File: src/rtl/modport_pkg.sv
// rtl/modport_pkg.sv - shared register map, response codes and helpers for modport_periph
package modport_pkg;

    localparam logic [5:0] REG_LED      = 6'h00;
    localparam logic [5:0] REG_SEG      = 6'h01;
    localparam logic [5:0] REG_IRQ_EN   = 6'h02;
    localparam logic [5:0] REG_IRQ_STAT = 6'h03;
    localparam logic [5:0] REG_ID       = 6'h04;

    localparam logic [31:0] ID_VALUE    = 32'hA11E_0001;

    localparam logic [1:0] RESP_OKAY    = 2'b00;
    localparam logic [1:0] RESP_SLVERR  = 2'b10;

    // Active-low segment pattern, bit order {g,f,e,d,c,b,a}
    function automatic logic [6:0] hex7(input logic [3:0] nib);
        logic [6:0] seg;
        case (nib)
            4'h0: seg = 7'b1000000;
            4'h1: seg = 7'b1111001;
            4'h2: seg = 7'b0100100;
            4'h3: seg = 7'b0110000;
            4'h4: seg = 7'b0011001;
            4'h5: seg = 7'b0010010;
            4'h6: seg = 7'b0000010;
            4'h7: seg = 7'b1111000;
            4'h8: seg = 7'b0000000;
            4'h9: seg = 7'b0010000;
            4'hA: seg = 7'b0001000;
            4'hB: seg = 7'b0000011;
            4'hC: seg = 7'b1000110;
            4'hD: seg = 7'b0100001;
            4'hE: seg = 7'b0000110;
            default: seg = 7'b0001110;
        endcase
        return seg;
    endfunction

    function automatic logic [31:0] apply_strb(input logic [31:0] old_val,
                                               input logic [31:0] new_val,
                                               input logic [3:0]  strb);
        logic [31:0] res;
        for (int i = 0; i < 4; i++) begin
            res[8*i +: 8] = strb[i] ? new_val[8*i +: 8] : old_val[8*i +: 8];
        end
        return res;
    endfunction

endpackage

File: src/rtl/modport_periph_seg7_mux.sv
// rtl/modport_periph_seg7_mux.sv - four-digit multiplexed seven-segment driver
module seg7_mux
    import modport_pkg::*;
#(
    parameter int DIGIT_CYCLES = 1000
) (
    input  logic        clk,
    input  logic        rst,
    input  logic [15:0] digits,
    output logic [3:0]  seg_anode,
    output logic [6:0]  seg_cathode
);

    localparam int CW = (DIGIT_CYCLES > 1) ? $clog2(DIGIT_CYCLES) : 1;
    localparam logic [CW-1:0] CNT_LAST = CW'(DIGIT_CYCLES - 1);

    logic [CW-1:0] cnt_q, cnt_d;
    logic [1:0]    sel_q, sel_d;
    logic [3:0]    nib;

    always_ff @(posedge clk) begin
        if (rst) begin
            cnt_q <= '0;
            sel_q <= 2'd0;
        end else begin
            cnt_q <= cnt_d;
            sel_q <= sel_d;
        end
    end

    always_comb begin
        cnt_d = cnt_q + 1'b1;
        sel_d = sel_q;
        if (cnt_q == CNT_LAST) begin
            cnt_d = '0;
            sel_d = sel_q + 2'd1;
        end
    end

    always_comb begin
        nib       = digits[3:0];
        seg_anode = 4'b1110;
        case (sel_q)
            2'd0: begin nib = digits[3:0];   seg_anode = 4'b1110; end
            2'd1: begin nib = digits[7:4];   seg_anode = 4'b1101; end
            2'd2: begin nib = digits[11:8];  seg_anode = 4'b1011; end
            default: begin nib = digits[15:12]; seg_anode = 4'b0111; end
        endcase
        seg_cathode = hex7(nib);
    end

endmodule

File: src/rtl/modport_periph.sv
// rtl/modport_periph.sv - AXI4-Lite slave with LED, seven-segment and edge interrupt registers
module modport_periph
    import modport_pkg::*;
#(
    parameter int ADDR_WIDTH   = 32,
    parameter int DATA_WIDTH   = 32,
    parameter int DIGIT_CYCLES = 1000
) (
    input  logic                    ACLK,
    input  logic                    ARESETn,
    input  logic [ADDR_WIDTH-1:0]   AWADDR,
    input  logic [2:0]              AWPROT,
    input  logic                    AWVALID,
    output logic                    AWREADY,
    input  logic [DATA_WIDTH-1:0]   WDATA,
    input  logic [DATA_WIDTH/8-1:0] WSTRB,
    input  logic                    WVALID,
    output logic                    WREADY,
    output logic [1:0]              BRESP,
    output logic                    BVALID,
    input  logic                    BREADY,
    input  logic [ADDR_WIDTH-1:0]   ARADDR,
    input  logic [2:0]              ARPROT,
    input  logic                    ARVALID,
    output logic                    ARREADY,
    output logic [DATA_WIDTH-1:0]   RDATA,
    output logic [1:0]              RRESP,
    output logic                    RVALID,
    input  logic                    RREADY,
    input  logic                    ext_irq_in,
    output logic [3:0]              leds,
    output logic [6:0]              seg_cathode,
    output logic [3:0]              seg_anode,
    output logic                    irq_out
);

    // ARESETn is an active-high synchronous reset despite its name
    logic rst;
    assign rst = ARESETn;

    logic        awready_q, awready_d;
    logic        bvalid_q, bvalid_d;
    logic [1:0]  bresp_q, bresp_d;
    logic        arready_q, arready_d;
    logic        rvalid_q, rvalid_d;
    logic [1:0]  rresp_q, rresp_d;
    logic [31:0] rdata_q, rdata_d;

    logic [3:0]  led_q, led_d;
    logic [15:0] seg_q, seg_d;
    logic        irq_en_q, irq_en_d;
    logic        irq_stat_q, irq_stat_d;
    logic        irq_out_q, irq_out_d;
    logic        sync1_q, sync2_q, sync3_q;

    logic [5:0]  wr_idx, rd_idx;
    logic        wr_mapped, rd_mapped;
    logic        wr_hs, rd_hs, irq_rise;
    logic [31:0] wr_cur, rd_val, wr_merged;

    logic unused_bits;
    assign unused_bits = ^{AWPROT, ARPROT, AWADDR[ADDR_WIDTH-1:8], AWADDR[1:0],
                           ARADDR[ADDR_WIDTH-1:8], ARADDR[1:0]};

    assign wr_idx    = AWADDR[7:2];
    assign rd_idx    = ARADDR[7:2];
    assign wr_mapped = (wr_idx <= REG_ID);
    assign rd_mapped = (rd_idx <= REG_ID);
    assign wr_hs     = awready_q && AWVALID && WVALID;
    assign rd_hs     = arready_q && ARVALID;
    assign irq_rise  = sync2_q && !sync3_q;

    function automatic logic [31:0] reg_value(input logic [5:0] idx,
                                              input logic [3:0] led_v,
                                              input logic [15:0] seg_v,
                                              input logic en_v,
                                              input logic stat_v);
        logic [31:0] v;
        case (idx)
            REG_LED:      v = {28'd0, led_v};
            REG_SEG:      v = {16'd0, seg_v};
            REG_IRQ_EN:   v = {31'd0, en_v};
            REG_IRQ_STAT: v = {31'd0, stat_v};
            REG_ID:       v = ID_VALUE;
            default:      v = 32'd0;
        endcase
        return v;
    endfunction

    always_comb begin
        wr_cur    = reg_value(wr_idx, led_q, seg_q, irq_en_q, irq_stat_q);
        rd_val    = reg_value(rd_idx, led_q, seg_q, irq_en_q, irq_stat_q);
        wr_merged = apply_strb(wr_cur, WDATA[31:0], WSTRB[3:0]);
    end

    // Write channel and register file
    always_comb begin
        awready_d  = AWVALID && WVALID && !bvalid_q && !awready_q;
        bvalid_d   = bvalid_q;
        bresp_d    = bresp_q;
        led_d      = led_q;
        seg_d      = seg_q;
        irq_en_d   = irq_en_q;
        irq_stat_d = irq_stat_q;
        if (bvalid_q && BREADY) begin
            bvalid_d = 1'b0;
        end
        if (wr_hs) begin
            bvalid_d = 1'b1;
            bresp_d  = wr_mapped ? RESP_OKAY : RESP_SLVERR;
            case (wr_idx)
                REG_LED:      led_d    = wr_merged[3:0];
                REG_SEG:      seg_d    = wr_merged[15:0];
                REG_IRQ_EN:   irq_en_d = wr_merged[0];
                REG_IRQ_STAT: if (WSTRB[0] && WDATA[0]) irq_stat_d = 1'b0;
                default: ;
            endcase
        end
        // A fresh edge outranks a simultaneous W1C clear
        if (irq_rise) begin
            irq_stat_d = 1'b1;
        end
        irq_out_d = irq_en_q && irq_stat_q;
    end

    // Read channel
    always_comb begin
        arready_d = ARVALID && !rvalid_q && !arready_q;
        rvalid_d  = rvalid_q;
        rresp_d   = rresp_q;
        rdata_d   = rdata_q;
        if (rvalid_q && RREADY) begin
            rvalid_d = 1'b0;
        end
        if (rd_hs) begin
            rvalid_d = 1'b1;
            rresp_d  = rd_mapped ? RESP_OKAY : RESP_SLVERR;
            rdata_d  = rd_mapped ? rd_val : 32'd0;
        end
    end

    always_ff @(posedge ACLK) begin
        if (rst) begin
            awready_q  <= 1'b0;
            bvalid_q   <= 1'b0;
            bresp_q    <= RESP_OKAY;
            arready_q  <= 1'b0;
            rvalid_q   <= 1'b0;
            rresp_q    <= RESP_OKAY;
            rdata_q    <= 32'd0;
            led_q      <= 4'd0;
            seg_q      <= 16'd0;
            irq_en_q   <= 1'b0;
            irq_stat_q <= 1'b0;
            irq_out_q  <= 1'b0;
            sync1_q    <= 1'b0;
            sync2_q    <= 1'b0;
            sync3_q    <= 1'b0;
        end else begin
            awready_q  <= awready_d;
            bvalid_q   <= bvalid_d;
            bresp_q    <= bresp_d;
            arready_q  <= arready_d;
            rvalid_q   <= rvalid_d;
            rresp_q    <= rresp_d;
            rdata_q    <= rdata_d;
            led_q      <= led_d;
            seg_q      <= seg_d;
            irq_en_q   <= irq_en_d;
            irq_stat_q <= irq_stat_d;
            irq_out_q  <= irq_out_d;
            sync1_q    <= ext_irq_in;
            sync2_q    <= sync1_q;
            sync3_q    <= sync2_q;
        end
    end

    assign AWREADY = awready_q;
    assign WREADY  = awready_q;
    assign BVALID  = bvalid_q;
    assign BRESP   = bresp_q;
    assign ARREADY = arready_q;
    assign RVALID  = rvalid_q;
    assign RRESP   = rresp_q;
    assign RDATA   = DATA_WIDTH'(rdata_q);
    assign leds    = led_q;
    assign irq_out = irq_out_q;

    seg7_mux #(.DIGIT_CYCLES(DIGIT_CYCLES)) u_seg7_mux (
        .clk         (ACLK),
        .rst         (rst),
        .digits      (seg_q),
        .seg_anode   (seg_anode),
        .seg_cathode (seg_cathode)
    );

endmodule

File: config.mk
export PLATFORM = ihp-sg13g2
export DESIGN_NAME = modport_periph
export DESIGN_NICKNAME = d
export VERILOG_FILES = /design/src/rtl/modport_pkg.sv /design/src/rtl/modport_periph_seg7_mux.sv /design/src/rtl/modport_periph.sv
export SDC_FILE = /design/constraint.sdc
export NUM_CORES = 1
export LEC_CHECK = 0
export BUFFER_PORTS_ARGS = -buffer_cell sg13g2_buf_2
export CAP_MARGIN = 20
export CORE_UTILIZATION = 43
export CTS_CLUSTER_SIZE = 8
export DETAILED_ROUTE_END_ITERATION = 6
export PLACE_DENSITY = 0.74
export SLEW_MARGIN = 20
export SYNTH_ARGS = -nofsm -noshare
export SYNTH_HDL_FRONTEND = slang
export SYNTH_SLANG_ARGS = --single-unit
File: constraint.sdc
create_clock -name ACLK -period 1.1 [get_ports ACLK]
set_input_delay 0.22 -clock ACLK [delete_from_list [all_inputs] [get_ports ACLK]]
set_output_delay 0.22 -clock ACLK [all_outputs]
set_load 0.01 [all_outputs]
# Yosys cells after proc, flatten, opt, wreduce, memory -nomap -nowiden
# Memories as Yosys holds them, arrays and structs flattened.
# Index checks and enable logic that the tools add are counted.
totals:
  mem_count: 1
  elab_cells: 86
  regBits: 78
  rom_bits: 112
mem_list:
  columns: ["memory", "depth", "word_bits", "read_ports", "rd_ports_with_merged_regs", "write_ports", "line_no", "rtl"]
  rows:
  - ["(no name shown)", 16, 7, 1, 0, 0, "modport_pkg.sv:18", "case (nib)"]
op_classes:
  n_lt_le_gt_ge: 2
  reduce_logical: 33
  n_eq_ne: 12
  n_addsub: 2
  muxes: 17
op_table:
  columns: ["operator", "n"]
  rows:
  - ["32-bit one-hot mux with 5 select lines", 1]
  - ["32-bit two-way mux", 1]
  - ["16-bit one-hot mux with 2 select lines", 1]
  - ["6-bit by 2-bit == test with 1-bit output (second input constant)", 4]
  - ["4-bit one-hot mux with 3 select lines", 2]
  - ["8-bit two-way mux", 2]
  - ["1-bit logical AND", 13]
  - ["6-bit by 1-bit == test with 1-bit output (second input constant)", 2]
  - ["6-bit by 3-bit less-or-equal comparator with 1-bit output (second input constant)", 2]
  - ["6-bit zero test", 2]
  - ["10-bit by 1-bit adder with 10-bit output (second input constant)", 1]
  - ["10-bit == test (second input constant)", 1]
  - ["2-bit nonzero test", 5]
  - ["3-bit AND reduction", 3]
  - ["1-bit two-way mux", 8]
  - ["6-bit by 3-bit == test with 1-bit output (second input constant)", 1]
  - ["2-bit AND reduction", 3]
  - ["1-bit zero test", 5]
  - ["2-bit two-way mux", 2]
  - ["2-bit != test (second input constant)", 2]
  - ["2-bit by 1-bit adder with 2-bit output (second input constant)", 1]
  - ["2-bit by 1-bit == test with 1-bit output (second input constant)", 1]
  - ["2-bit == test (second input constant)", 1]
  - ["2-bit zero test", 1]
  - ["2-bit OR reduction", 1]

# Logic depth before layout (Yosys ltp)
# Gate-level depths: netlist of the first run.
logic_depth:
  ltp_word: 5
  mapped_depth: 6
  ltp_nobuf: 5

# Hierarchy
# Synthesis of the first run repeated with hierarchy kept, for this count alone.
unflattened:
  cells_unflattened: 328
  area_unflattened_um2: 5781.7
modules_own_cells:
  columns: ["module", "seq_area_each_um2", "cells_per_inst", "n_inst", "area_each_um2"]
  rows:
  - ["modport_periph", 2400.5, 233, 1, 4234.2]
  - ["seg7_mux", 587.9, 95, 1, 1547.5]

# Least setup slack after synthesis of the first run
# Ideal clock, no wire load.
synth_timing:
  path_type: "reg-to-output"
  from: "register u_seg7_mux.sel_q[0]"
  to: "output port seg_cathode[1]"
  path_buffers: 1
  path_stages_with_launch: 7
  arrival_time_ns: 0.926
  required_ns: 0.880
  path_slack_ns: -0.046
  cell_sequence: "dfrbpq_1 > buf_4 > mux4_1 > nor2_1 > xnor2_1 > a22oi_1 > inv_1"
synth_between:
  elab_chain_cells: 3
  elab_cells_between_ends: 5
  cone_classes: "eq/ne: 2; mux: 1; reduce/logical: 1; memory: 1"
synth_rtl:
  columns: ["element", "line_no", "rtl"]
  rows:
  - ["start, declared", "modport_periph_seg7_mux.sv:18", "logic [1:0] sel_q, sel_d;"]
  - ["start signal, assigned", "modport_periph_seg7_mux.sv:27", "sel_q <= sel_d;"]
  - ["2-bit == test (tied with other cells)", "modport_periph_seg7_mux.sv:43", "case (sel_q)"]
  - ["4-bit one-hot mux with 3 select lines (*)", "modport_periph_seg7_mux.sv:43", null]
  - ["memory read 16 x 7 bit (*)", null, null]
  - ["end, declared", "modport_periph.sv:32", "output logic [6:0] seg_cathode,"]
# Every way passes the cells marked *; elsewhere a longest branch is shown, timed or not.

# Worst setup path in the final report of the first run
layout_timing:
  from: "register u_seg7_mux.sel_q[0]"
  to: "output port seg_cathode[6]"
# The elaborated chain is that of the path after synthesis.

==> metrics.log, run 1 <==
[metrics] number of global-route vias before repair: 2927
[metrics] Area Growth Syn to Fin: 34.6%
[metrics] antenna-violating nets left: 0
[metrics] Net count, final: between 600 and 700
[metrics] Syn Std Cell Area: around 5800 µm²
[metrics] global-route wire length before repair: 19000 µm
[metrics] post-synth top area cell: sg13g2_dfrbpq_1
[metrics] Main synth FF type: sg13g2_dfrbpq_1
[metrics] worst skew pair latency: 0.33 ns
[metrics] critical-path cell with the highest stage delay: sg13g2_mux4_1
[metrics] number of distinct library cell variants in the gate-level netlist after synthesis: 37
[metrics] top library cells by usage in the layout, fill and taps aside: sg13g2_buf_2 (93), sg13g2_tiehi (61), sg13g2_dfrbpq_1 (59), sg13g2_buf_1 (49), sg13g2_nor2_1 (37)
[metrics] count of warnings emitted by yosys: 1
[metrics] worst setup path endpoint: seg_cathode[6]
[metrics] Routed Metal2 length: 7190 µm
[metrics] violations in the final reports: max-fanout violations, negative setup slack
[metrics] vias per cell: approximately 5.4
[metrics] power density normalized to cell area: 642 nW/µm²
[metrics] core footprint: 13100 µm²
[metrics] hold path startpoint: ext_irq_in
[metrics] Total Negative Setup Slacks: -2.99 ns
[metrics] number of pins exceeding their max-slew limit in the final report: 0
[metrics] Setup violations, final: 7
[metrics] startpoint-to-endpoint class of the critical path: flip-flop to output port
[metrics] half-perimeter wire length after detailed placement: 10000 µm
[metrics] RSZ-0062 raised after global routing: true
[metrics] type of the tightest min-delay check: input pin to flip-flop
[metrics] Max Cap Viol: 0
[metrics] final setup margin: -0.446 ns
[metrics] leakage power total: 370 nW
[metrics] Initial Util: approximately 44%
[metrics] post-synthesis instance total: 345
[metrics] row count: 30
[metrics] share of post-route cells with drive strength above 1: 24.7%
[metrics] kind of end point of the critical path: output port
[metrics] total DRC errors in the routed layout: 0
[metrics] global route overflow: 0
[metrics] most common library cell in the layout ignoring fill and taps: sg13g2_buf_2
[metrics] root cell of the clock tree: sg13g2_buf_4
[metrics] Reg2Reg Capture Point: u_seg7_mux.cnt_q[9]
[metrics] number of clock sinks: 61
[metrics] Iteration-0 DRC Markers: 223
[metrics] number of buffers inserted during clock tree synthesis: 17
[metrics] GRT Total Usage: 7.53%
[metrics] Post-Place Cell Area: 7250 µm²
[metrics] Yosys top cell area share: 51.9%
[metrics] max-fanout violation count: 1
[metrics] data required time of the worst path: between 0.8 and 0.9 ns
[metrics] overall routed net length: 12300 µm
[metrics] crit path launch: u_seg7_mux.sel_q[0]
[metrics] final design area excluding fillers: 7760 µm²
[metrics] Chip Width: 151 µm
[metrics] Worst setup SP type: flip-flop
[metrics] largest vdd supply drop: 10500 µV
[metrics] r2r setup slk: roughly 0.040 ns
[metrics] Chip Height: 151 µm
[metrics] antenna violations before repair: 0
[metrics] Worst Tran Pin Value: 0.203 ns
[metrics] clock transition at the registers of the reported paths: 0.03 ns
[metrics] via count: 2945
[metrics] portion of the clock cycle consumed by the worst path in the final layout: 141%
[metrics] synthesized area per cell: 16.7 µm²
[metrics] signal arrival time at the worst endpoint: around 1.3 ns
[metrics] diode insertion count for antenna repair: 0
[metrics] maximum number of pins on one net before global-route repair: 17
[metrics] maximum fanout along the worst path: 6
[metrics] Die Area: around 23000 µm²
[metrics] worst relative slew slack: 91.9%
[metrics] post-layout minimum cycle time: 1.55 ns
[metrics] detailed-routing iteration count for the pre-antenna-repair pass: 4
[metrics] maximum root-to-sink buffer count: 2
[metrics] Post-CTS Hold Fix Bufs: 0
[metrics] Metal4 Wirelength: 218 µm
[metrics] dominant cells by area after synthesis: sg13g2_dfrbpq_1 (52%), sg13g2_nor2_1 (4.9%), sg13g2_a21oi_1 (4.1%)
[metrics] result of the run: complete, but fails checks
[metrics] routed wl Metal3: around 4900 µm
[metrics] sequential area share after synthesis: ~52%
[metrics] clock tree from TritonCTS: done
[metrics] final number of hold-violating endpoints: 0
[metrics] n_taps: 0
[metrics] clock tree skew after final layout: about 0.0028 ns
[metrics] count of buffers inserted at the top-level ports: slightly above 80
[metrics] top-level port count: 171
[metrics] delay of the slowest cell on the worst path: roughly 0.34 ns
[metrics] placer's final routability congestion estimate: 0.501
[metrics] total number of H-tree levels: 4
[metrics] cell-by-cell listing of the critical path: mux4_1, and2_2, a21oi_1, o21ai_1, buf_2
[metrics] depth of the worst register-to-register path: 6
[metrics] Layout Utilization: between 50% and 60%
[metrics] worst setup slack after placement: -0.181 ns
[metrics] maximum frequency from static timing analysis: 0.647 GHz
[metrics] Yosys reg bits: 61
[metrics] mean routed wirelength per cell: roughly 22 µm
[metrics] R2R Path Start: u_seg7_mux.cnt_q[1]
## timing repair
item	4_1_cts	5_1_grt
setup buffers	1	4
setup endpoints to repair	11	21
pin swaps	3	9
gates resized for setup	6	9
## final cells by class
cell class / count / area, µm²
Timing Repair Buffer: 149 / 1350
Fill cell: 724 / 5310
Clock buffer: 17 / 392
Multi-Input combinational cell: 239 / 2440
Inverter: 9 / 49.0
Sequential cell: 61 / 2990
Clock inverter: 3 / 16.3
Tie cell: 72 / 523
## sequential cells by signal, indices dropped and copies added (netlist names), 2 cells and up
name	flops
u_seg7_mux.cnt_q	10
RDATA	17
seg_q	16
u_seg7_mux.sel_q	2
leds	4
## worst min-delay path by stage
| stage | end | depth (start not counted) |
|---|---|---|
| floorplan | sync2_q | 1 |
| finish | sync1_q | 2 |
| CTS | sync1_q | 2 |
| global placement | sync2_q | 1 |
| detailed placement | sync2_q | 1 |
| global route | sync1_q | 2 |
## where the power goes
group	internal (mW)	switching (mW)	total, mW
Clock	1.10	0.621	1.72
Combinational	0.0927	0.126	0.219
Sequential	3.03	0.0108	3.04
## worst max-delay path: cells and delay by family, from the launching register on
family	cells	cell delay, ns
buf+inv	1	0.09
mux	1	0.34
compound gates	2	0.17
flops	1	0.25
simple gates	1	0.14
## per-stage QoR
stage / total power [mW] / hold WS (ns) / instances
2_1_floorplan: 3.19 / 0.246 / 415
3_3_place_gp: 3.28 / 0.256 / 525
3_5_place_dp: 3.28 / 0.260 / 525
4_1_cts: 5.01 / 0.0261 / 546
5_1_grt: 5.13 / 0.0197 / 550
6_report: 4.98 / 0.0408 / 550
## per-layer routing
layer	global-route usage [%]	share of wire (%)	up-vias
Metal1	-	-	1575
Metal2	20.3	58	1314
Metal3	10.9	40	56
Metal4	0	1.8	0
Metal5	0	0	-
## cell usage after synthesis, types with 2 or more instances
master / n
sg13g2_nor2b_1: 11
sg13g2_or3_1: 4
sg13g2_nand2b_1: 14
sg13g2_nor4_1: 4
sg13g2_buf_2: 2
sg13g2_buf_1: 27
sg13g2_a22oi_1: 20
sg13g2_and2_1: 4
sg13g2_xnor2_1: 6
sg13g2_or2_1: 4
sg13g2_nor3_1: 9
sg13g2_a221oi_1: 6
sg13g2_nor2_1: 39
sg13g2_nand2_1: 32
sg13g2_and3_1: 2
sg13g2_xor2_1: 7
sg13g2_buf_4: 2
sg13g2_buf_8: 3
sg13g2_inv_1: 9
sg13g2_dfrbpq_1: 61
sg13g2_nand3_1: 24
sg13g2_o21ai_1: 10
sg13g2_mux4_1: 4
sg13g2_nor3_2: 2
sg13g2_a21oi_1: 26
sg13g2_nand4_1: 2
## kinds of logic after synthesis
kind of cell    after synthesis  synth area share [%]
xor+xnor                     13                  3.27
flops                        61                  51.9
other cells                   2                 0.252
compound gates               63                  11.2
buf+inv                      43                  6.30
simple gates                158                  24.2
mux                           5                  2.96
No activity file was read; power rests on OpenSTA's default activity.
==> run 2: changes to the inputs <==
Settings changed: ABC_AREA set to 1, ABC_CLOCK_PERIOD_IN_PS set to 1100, HOLD_SLACK_MARGIN set to 0.05.
==> metrics.log, run 2 <==
[metrics] footprint of the multi-input gates: 2380 µm² (was 2440 µm²)
[metrics] leakage power total: 342 nW (was 370 nW)
[metrics] critical-path cell with the highest stage delay: sg13g2_dfrbpq_2 (was sg13g2_mux4_1)
[metrics] half-perimeter wire length after detailed placement: 10000 µm (about the same)
[metrics] root cell of the clock tree: sg13g2_buf_4 (unchanged)
[metrics] power density normalized to cell area: 628 nW/µm² (was 642 nW/µm²)
[metrics] Yosys top cell area share: 52.2% (was 51.9%)
[metrics] count of warnings emitted by yosys: 1 (unchanged)
[metrics] Syn Std Cell Area: 5720 µm² (was 5760 µm²)
[metrics] RSZ-0062 raised after global routing: true (unchanged)
[metrics] total number of H-tree levels: 4 (unchanged)
[metrics] Worst setup SP type: flip-flop (unchanged)
[metrics] Net count, final: 757 (was 663)
[metrics] footprint of the flip-flops and latches: 3000 µm² (was 2990 µm²)
[metrics] most common cell in the synthesized netlist: sg13g2_nand2_1 (was sg13g2_dfrbpq_1)
[metrics] Worst Tran Pin Value: 0.189 ns (was 0.203 ns)
[metrics] vias per cell: 4.84 (was 5.35)
[metrics] count of buffers inserted at the top-level ports: 83 (unchanged)
[metrics] signal arrival time at the worst endpoint: 1.41 ns (was 1.33 ns)
[metrics] post-layout minimum cycle time: 1.63 ns (was 1.55 ns)
[metrics] routed wl Metal3: 4900 µm (about the same)
[metrics] layout filler cell count: 681 (was 724)
[metrics] kind of end point of the critical path: output port (unchanged)
[metrics] Chip Height: 150 µm (was 151 µm)
[metrics] number of clock sinks: 61 (unchanged)
[metrics] most common library cell in the layout ignoring fill and taps: sg13g2_buf_2 (unchanged)
[metrics] Layout Utilization: 63.8% (was 59.4%)
[metrics] Routed Metal2 length: 7520 µm (was 7190 µm)
[metrics] maximum number of pins on one net before global-route repair: 17 (unchanged)
[metrics] clock transition at the registers of the reported paths: 0.03 ns (about the same)
[metrics] sequential area share after synthesis: 52.2% (was 51.9%)
[metrics] n_taps: 0 (unchanged)
[metrics] post-synthesis instance total: 401 (was 345)
[metrics] cell types with the highest counts after synthesis: sg13g2_nand2_1 (62), sg13g2_dfrbpq_1 (61), sg13g2_a21oi_1 (52) (was sg13g2_dfrbpq_1 (61), sg13g2_nor2_1 (39), sg13g2_nand2_1 (32))
[metrics] maximum frequency from static timing analysis: 0.612 GHz (was 0.647 GHz)
[metrics] detailed-routing iteration count for the pre-antenna-repair pass: 4 (unchanged)
[metrics] Metal4 Wirelength: 357 µm (was 218 µm)
[metrics] share of post-route cells with drive strength above 1: 26.5% (was 24.7%)
[metrics] post-synth top area cell: sg13g2_dfrbpq_1 (unchanged)
[metrics] overall routed net length: 12800 µm (was 12300 µm)
[metrics] final number of hold-violating endpoints: 0 (unchanged)
[metrics] final setup margin: -0.534 ns (was -0.446 ns)
[metrics] portion of the clock cycle consumed by the worst path in the final layout: 149% (was 141%)
[metrics] placer's final routability congestion estimate: 0.539 (was 0.501)
[metrics] global route overflow: 0 (unchanged)
[metrics] Yosys reg bits: 61 (unchanged)
[metrics] result of the run: complete, but fails checks (unchanged)
[metrics] number of global-route vias before repair: 3190 (was 2927)
[metrics] number of distinct library cell variants in the gate-level netlist after synthesis: 22 (was 37)
[metrics] row count: 30 (unchanged)
[metrics] antenna-violating nets left: 0 (unchanged)
[metrics] cell-by-cell listing of the critical path: inv_4, nand2_2, inv_2, a22oi_1, nand2b_2, o21ai_1, buf_1, nor2b_2, buf_2 (was mux4_1, and2_2, a21oi_1, o21ai_1, buf_2)
[metrics] number of buffers inserted during clock tree synthesis: 17 (unchanged)
[metrics] synthesized area per cell: 14.3 µm² (was 16.7 µm²)
[metrics] max-fanout violation count: 1 (unchanged)
[metrics] flip-flop count of the largest register after layout: 17 (unchanged)
[metrics] dominant cells by area after synthesis: sg13g2_dfrbpq_1 (52%), sg13g2_a21oi_1 (8.2%), sg13g2_o21ai_1 (7.9%) (was sg13g2_dfrbpq_1 (52%), sg13g2_nor2_1 (4.9%), sg13g2_a21oi_1 (4.1%))
[metrics] largest vdd supply drop: 11100 µV (was 10500 µV)
[metrics] worst setup slack after placement: -0.194 ns (was -0.181 ns)
[metrics] Initial Util: 44.0% (was 44.1%)
[metrics] top library cells by usage in the layout, fill and taps aside: sg13g2_buf_2 (98), sg13g2_buf_1 (83), sg13g2_tiehi (61), sg13g2_dfrbpq_1 (57), sg13g2_a21oi_1 (51) (was sg13g2_buf_2 (93), sg13g2_tiehi (61), sg13g2_dfrbpq_1 (59), sg13g2_buf_1 (49), sg13g2_nor2_1 (37))
[metrics] top-level port count: 171 (unchanged)
[metrics] type of the tightest min-delay check: input pin to flip-flop (unchanged)
[metrics] clock tree skew after final layout: 0.00475 ns (was 0.00275 ns)
[metrics] global-route wire length before repair: 19600 µm (was 19000 µm)
[metrics] worst skew pair latency: 0.33 ns (about the same)
[metrics] Die Area: 22600 µm² (was 22700 µm²)
[metrics] number of pins exceeding their max-slew limit in the final report: 0 (unchanged)
[metrics] via count: 3174 (was 2945)
[metrics] mean routed wirelength per cell: 19.5 µm (was 22.4 µm)
[metrics] clock tree from TritonCTS: done (unchanged)
[metrics] Main synth FF type: sg13g2_dfrbpq_1 (unchanged)
[metrics] delay of the slowest cell on the worst path: 0.22 ns (was 0.34 ns)
[metrics] Max Cap Viol: 0 (unchanged)
[metrics] worst relative slew slack: 92.5% (was 91.9%)
[metrics] maximum fanout along the worst path: 6 (unchanged)
[metrics] Area Growth Syn to Fin: 45.0% (was 34.6%)
[metrics] startpoint-to-endpoint class of the critical path: flip-flop to output port (unchanged)
[metrics] Worst path top cell family by delay: simple AND/OR/NAND/NOR gates (was multiplexers)
[metrics] core footprint: 13000 µm² (was 13100 µm²)
[metrics] GRT Total Usage: 7.61% (was 7.53%)
[metrics] Setup violations, final: 9 (was 7)
[metrics] diode insertion count for antenna repair: 0 (unchanged)
[metrics] total DRC errors in the routed layout: 0 (unchanged)
[metrics] antenna violations before repair: 0 (unchanged)
[metrics] maximum root-to-sink buffer count: 2 (unchanged)
[metrics] worst path buffer plus inverter count: 4 (was 1)
[metrics] data required time of the worst path: 0.88 ns (about the same)
[metrics] Iteration-0 DRC Markers: 147 (was 223)
[metrics] Chip Width: 150 µm (was 151 µm)
[metrics] violations in the final reports: max-fanout violations, negative setup slack (unchanged)
[run 2: metrics by stage]
step                setup TNS [ns]  instances  power, mW  cell area (µm²)  hold slack, ns
floorplan                   -0.842        471       3.22             6260           0.246
global placement             -1.35        604       3.33             7440           0.248
detailed placement           -2.60        604       3.34             7440           0.254
CTS                          -3.34        648       5.24             8120          0.0783
global route                 -4.59        656       5.40             8300          0.0622
finish                       -3.49        656       5.21             8300          0.0934
[run 2: repair_timing]
| item | in CTS | in global routing |
|---|---|---|
| setup buffers | 7 | 9 |
| cloned | 0 | 0 |
| pin swaps | 10 | 13 |
| gates resized for setup | 15 | 30 |
| setup endpoints to repair | 11 | 26 |
| hold buffers | 5 | 0 |
| hold endpoints to repair | 4 | 0 |
[run 2: layout make-up]
class,count,area share (%)
Clock buffer,29,5.77
Tie cell,72,6.30
Inverter,47,3.37
Sequential cell,61,36.1
Clock inverter,3,0.197
Multi-Input combinational cell,262,28.6
Timing Repair Buffer,182,19.6
[run 2: per-layer routing]
layer	share of wire, %	track usage [%]	vias up
Metal2	59	20.3	1334
Metal5	0	0	-
Metal1	-	-	1773
Metal4	2.8	0.245	0
Metal3	38	11.0	67
[run 2: logic make-up (layout without fill, tap and decap cells)]
family	after synthesis	count (layout)	synth area share (%)
DFF	61	61	52.2
and+or+nand+nor	157	157	22.5
AOI/OAI and AO/OA	105	105	16.7
other	2	72	0.254
buffers and inverters	76	261	8.27
[run 2: where the power goes]
| part | internal [mW] | total, mW | switching, mW |
|---|---|---|---|
| Combinational | 0.111 | 0.254 | 0.143 |
| Clock | 1.22 | 1.89 | 0.661 |
| Sequential | 3.06 | 3.08 | 0.0163 |
| Total | 4.39 | 5.21 | 0.821 |
[run 2: worst register-to-register path, stage delays in order, from the launching register on]
cell	delay, ns
sg13g2_dfrbpq_2	0.20
sg13g2_nand2_2	0.06
sg13g2_nor2b_2	0.06
sg13g2_nand2_1	0.07
sg13g2_nor2b_2	0.08
sg13g2_nand2_2	0.07
sg13g2_nor2_2	0.07
sg13g2_nand2_2	0.07
sg13g2_nor2b_2	0.07
sg13g2_nor2_1	0.04
sg13g2_nor3_1	0.10
[run 2: path summary, 6_finish.rpt]
| kind | from | to | cells past startpoint | slack [ns] |
|---|---|---|---|---|
| setup reg to reg | u_seg7_mux.cnt_q[0] | u_seg7_mux.cnt_q[9] | 10 | 0.07 |
| hold / removal | BREADY | BVALID | 3 | 0.09 |
| hold reg to reg | sync1_q | sync2_q | 1 | 0.26 |
| setup / recovery | u_seg7_mux.sel_q[1] | seg_cathode[4] | 9 | -0.53 |
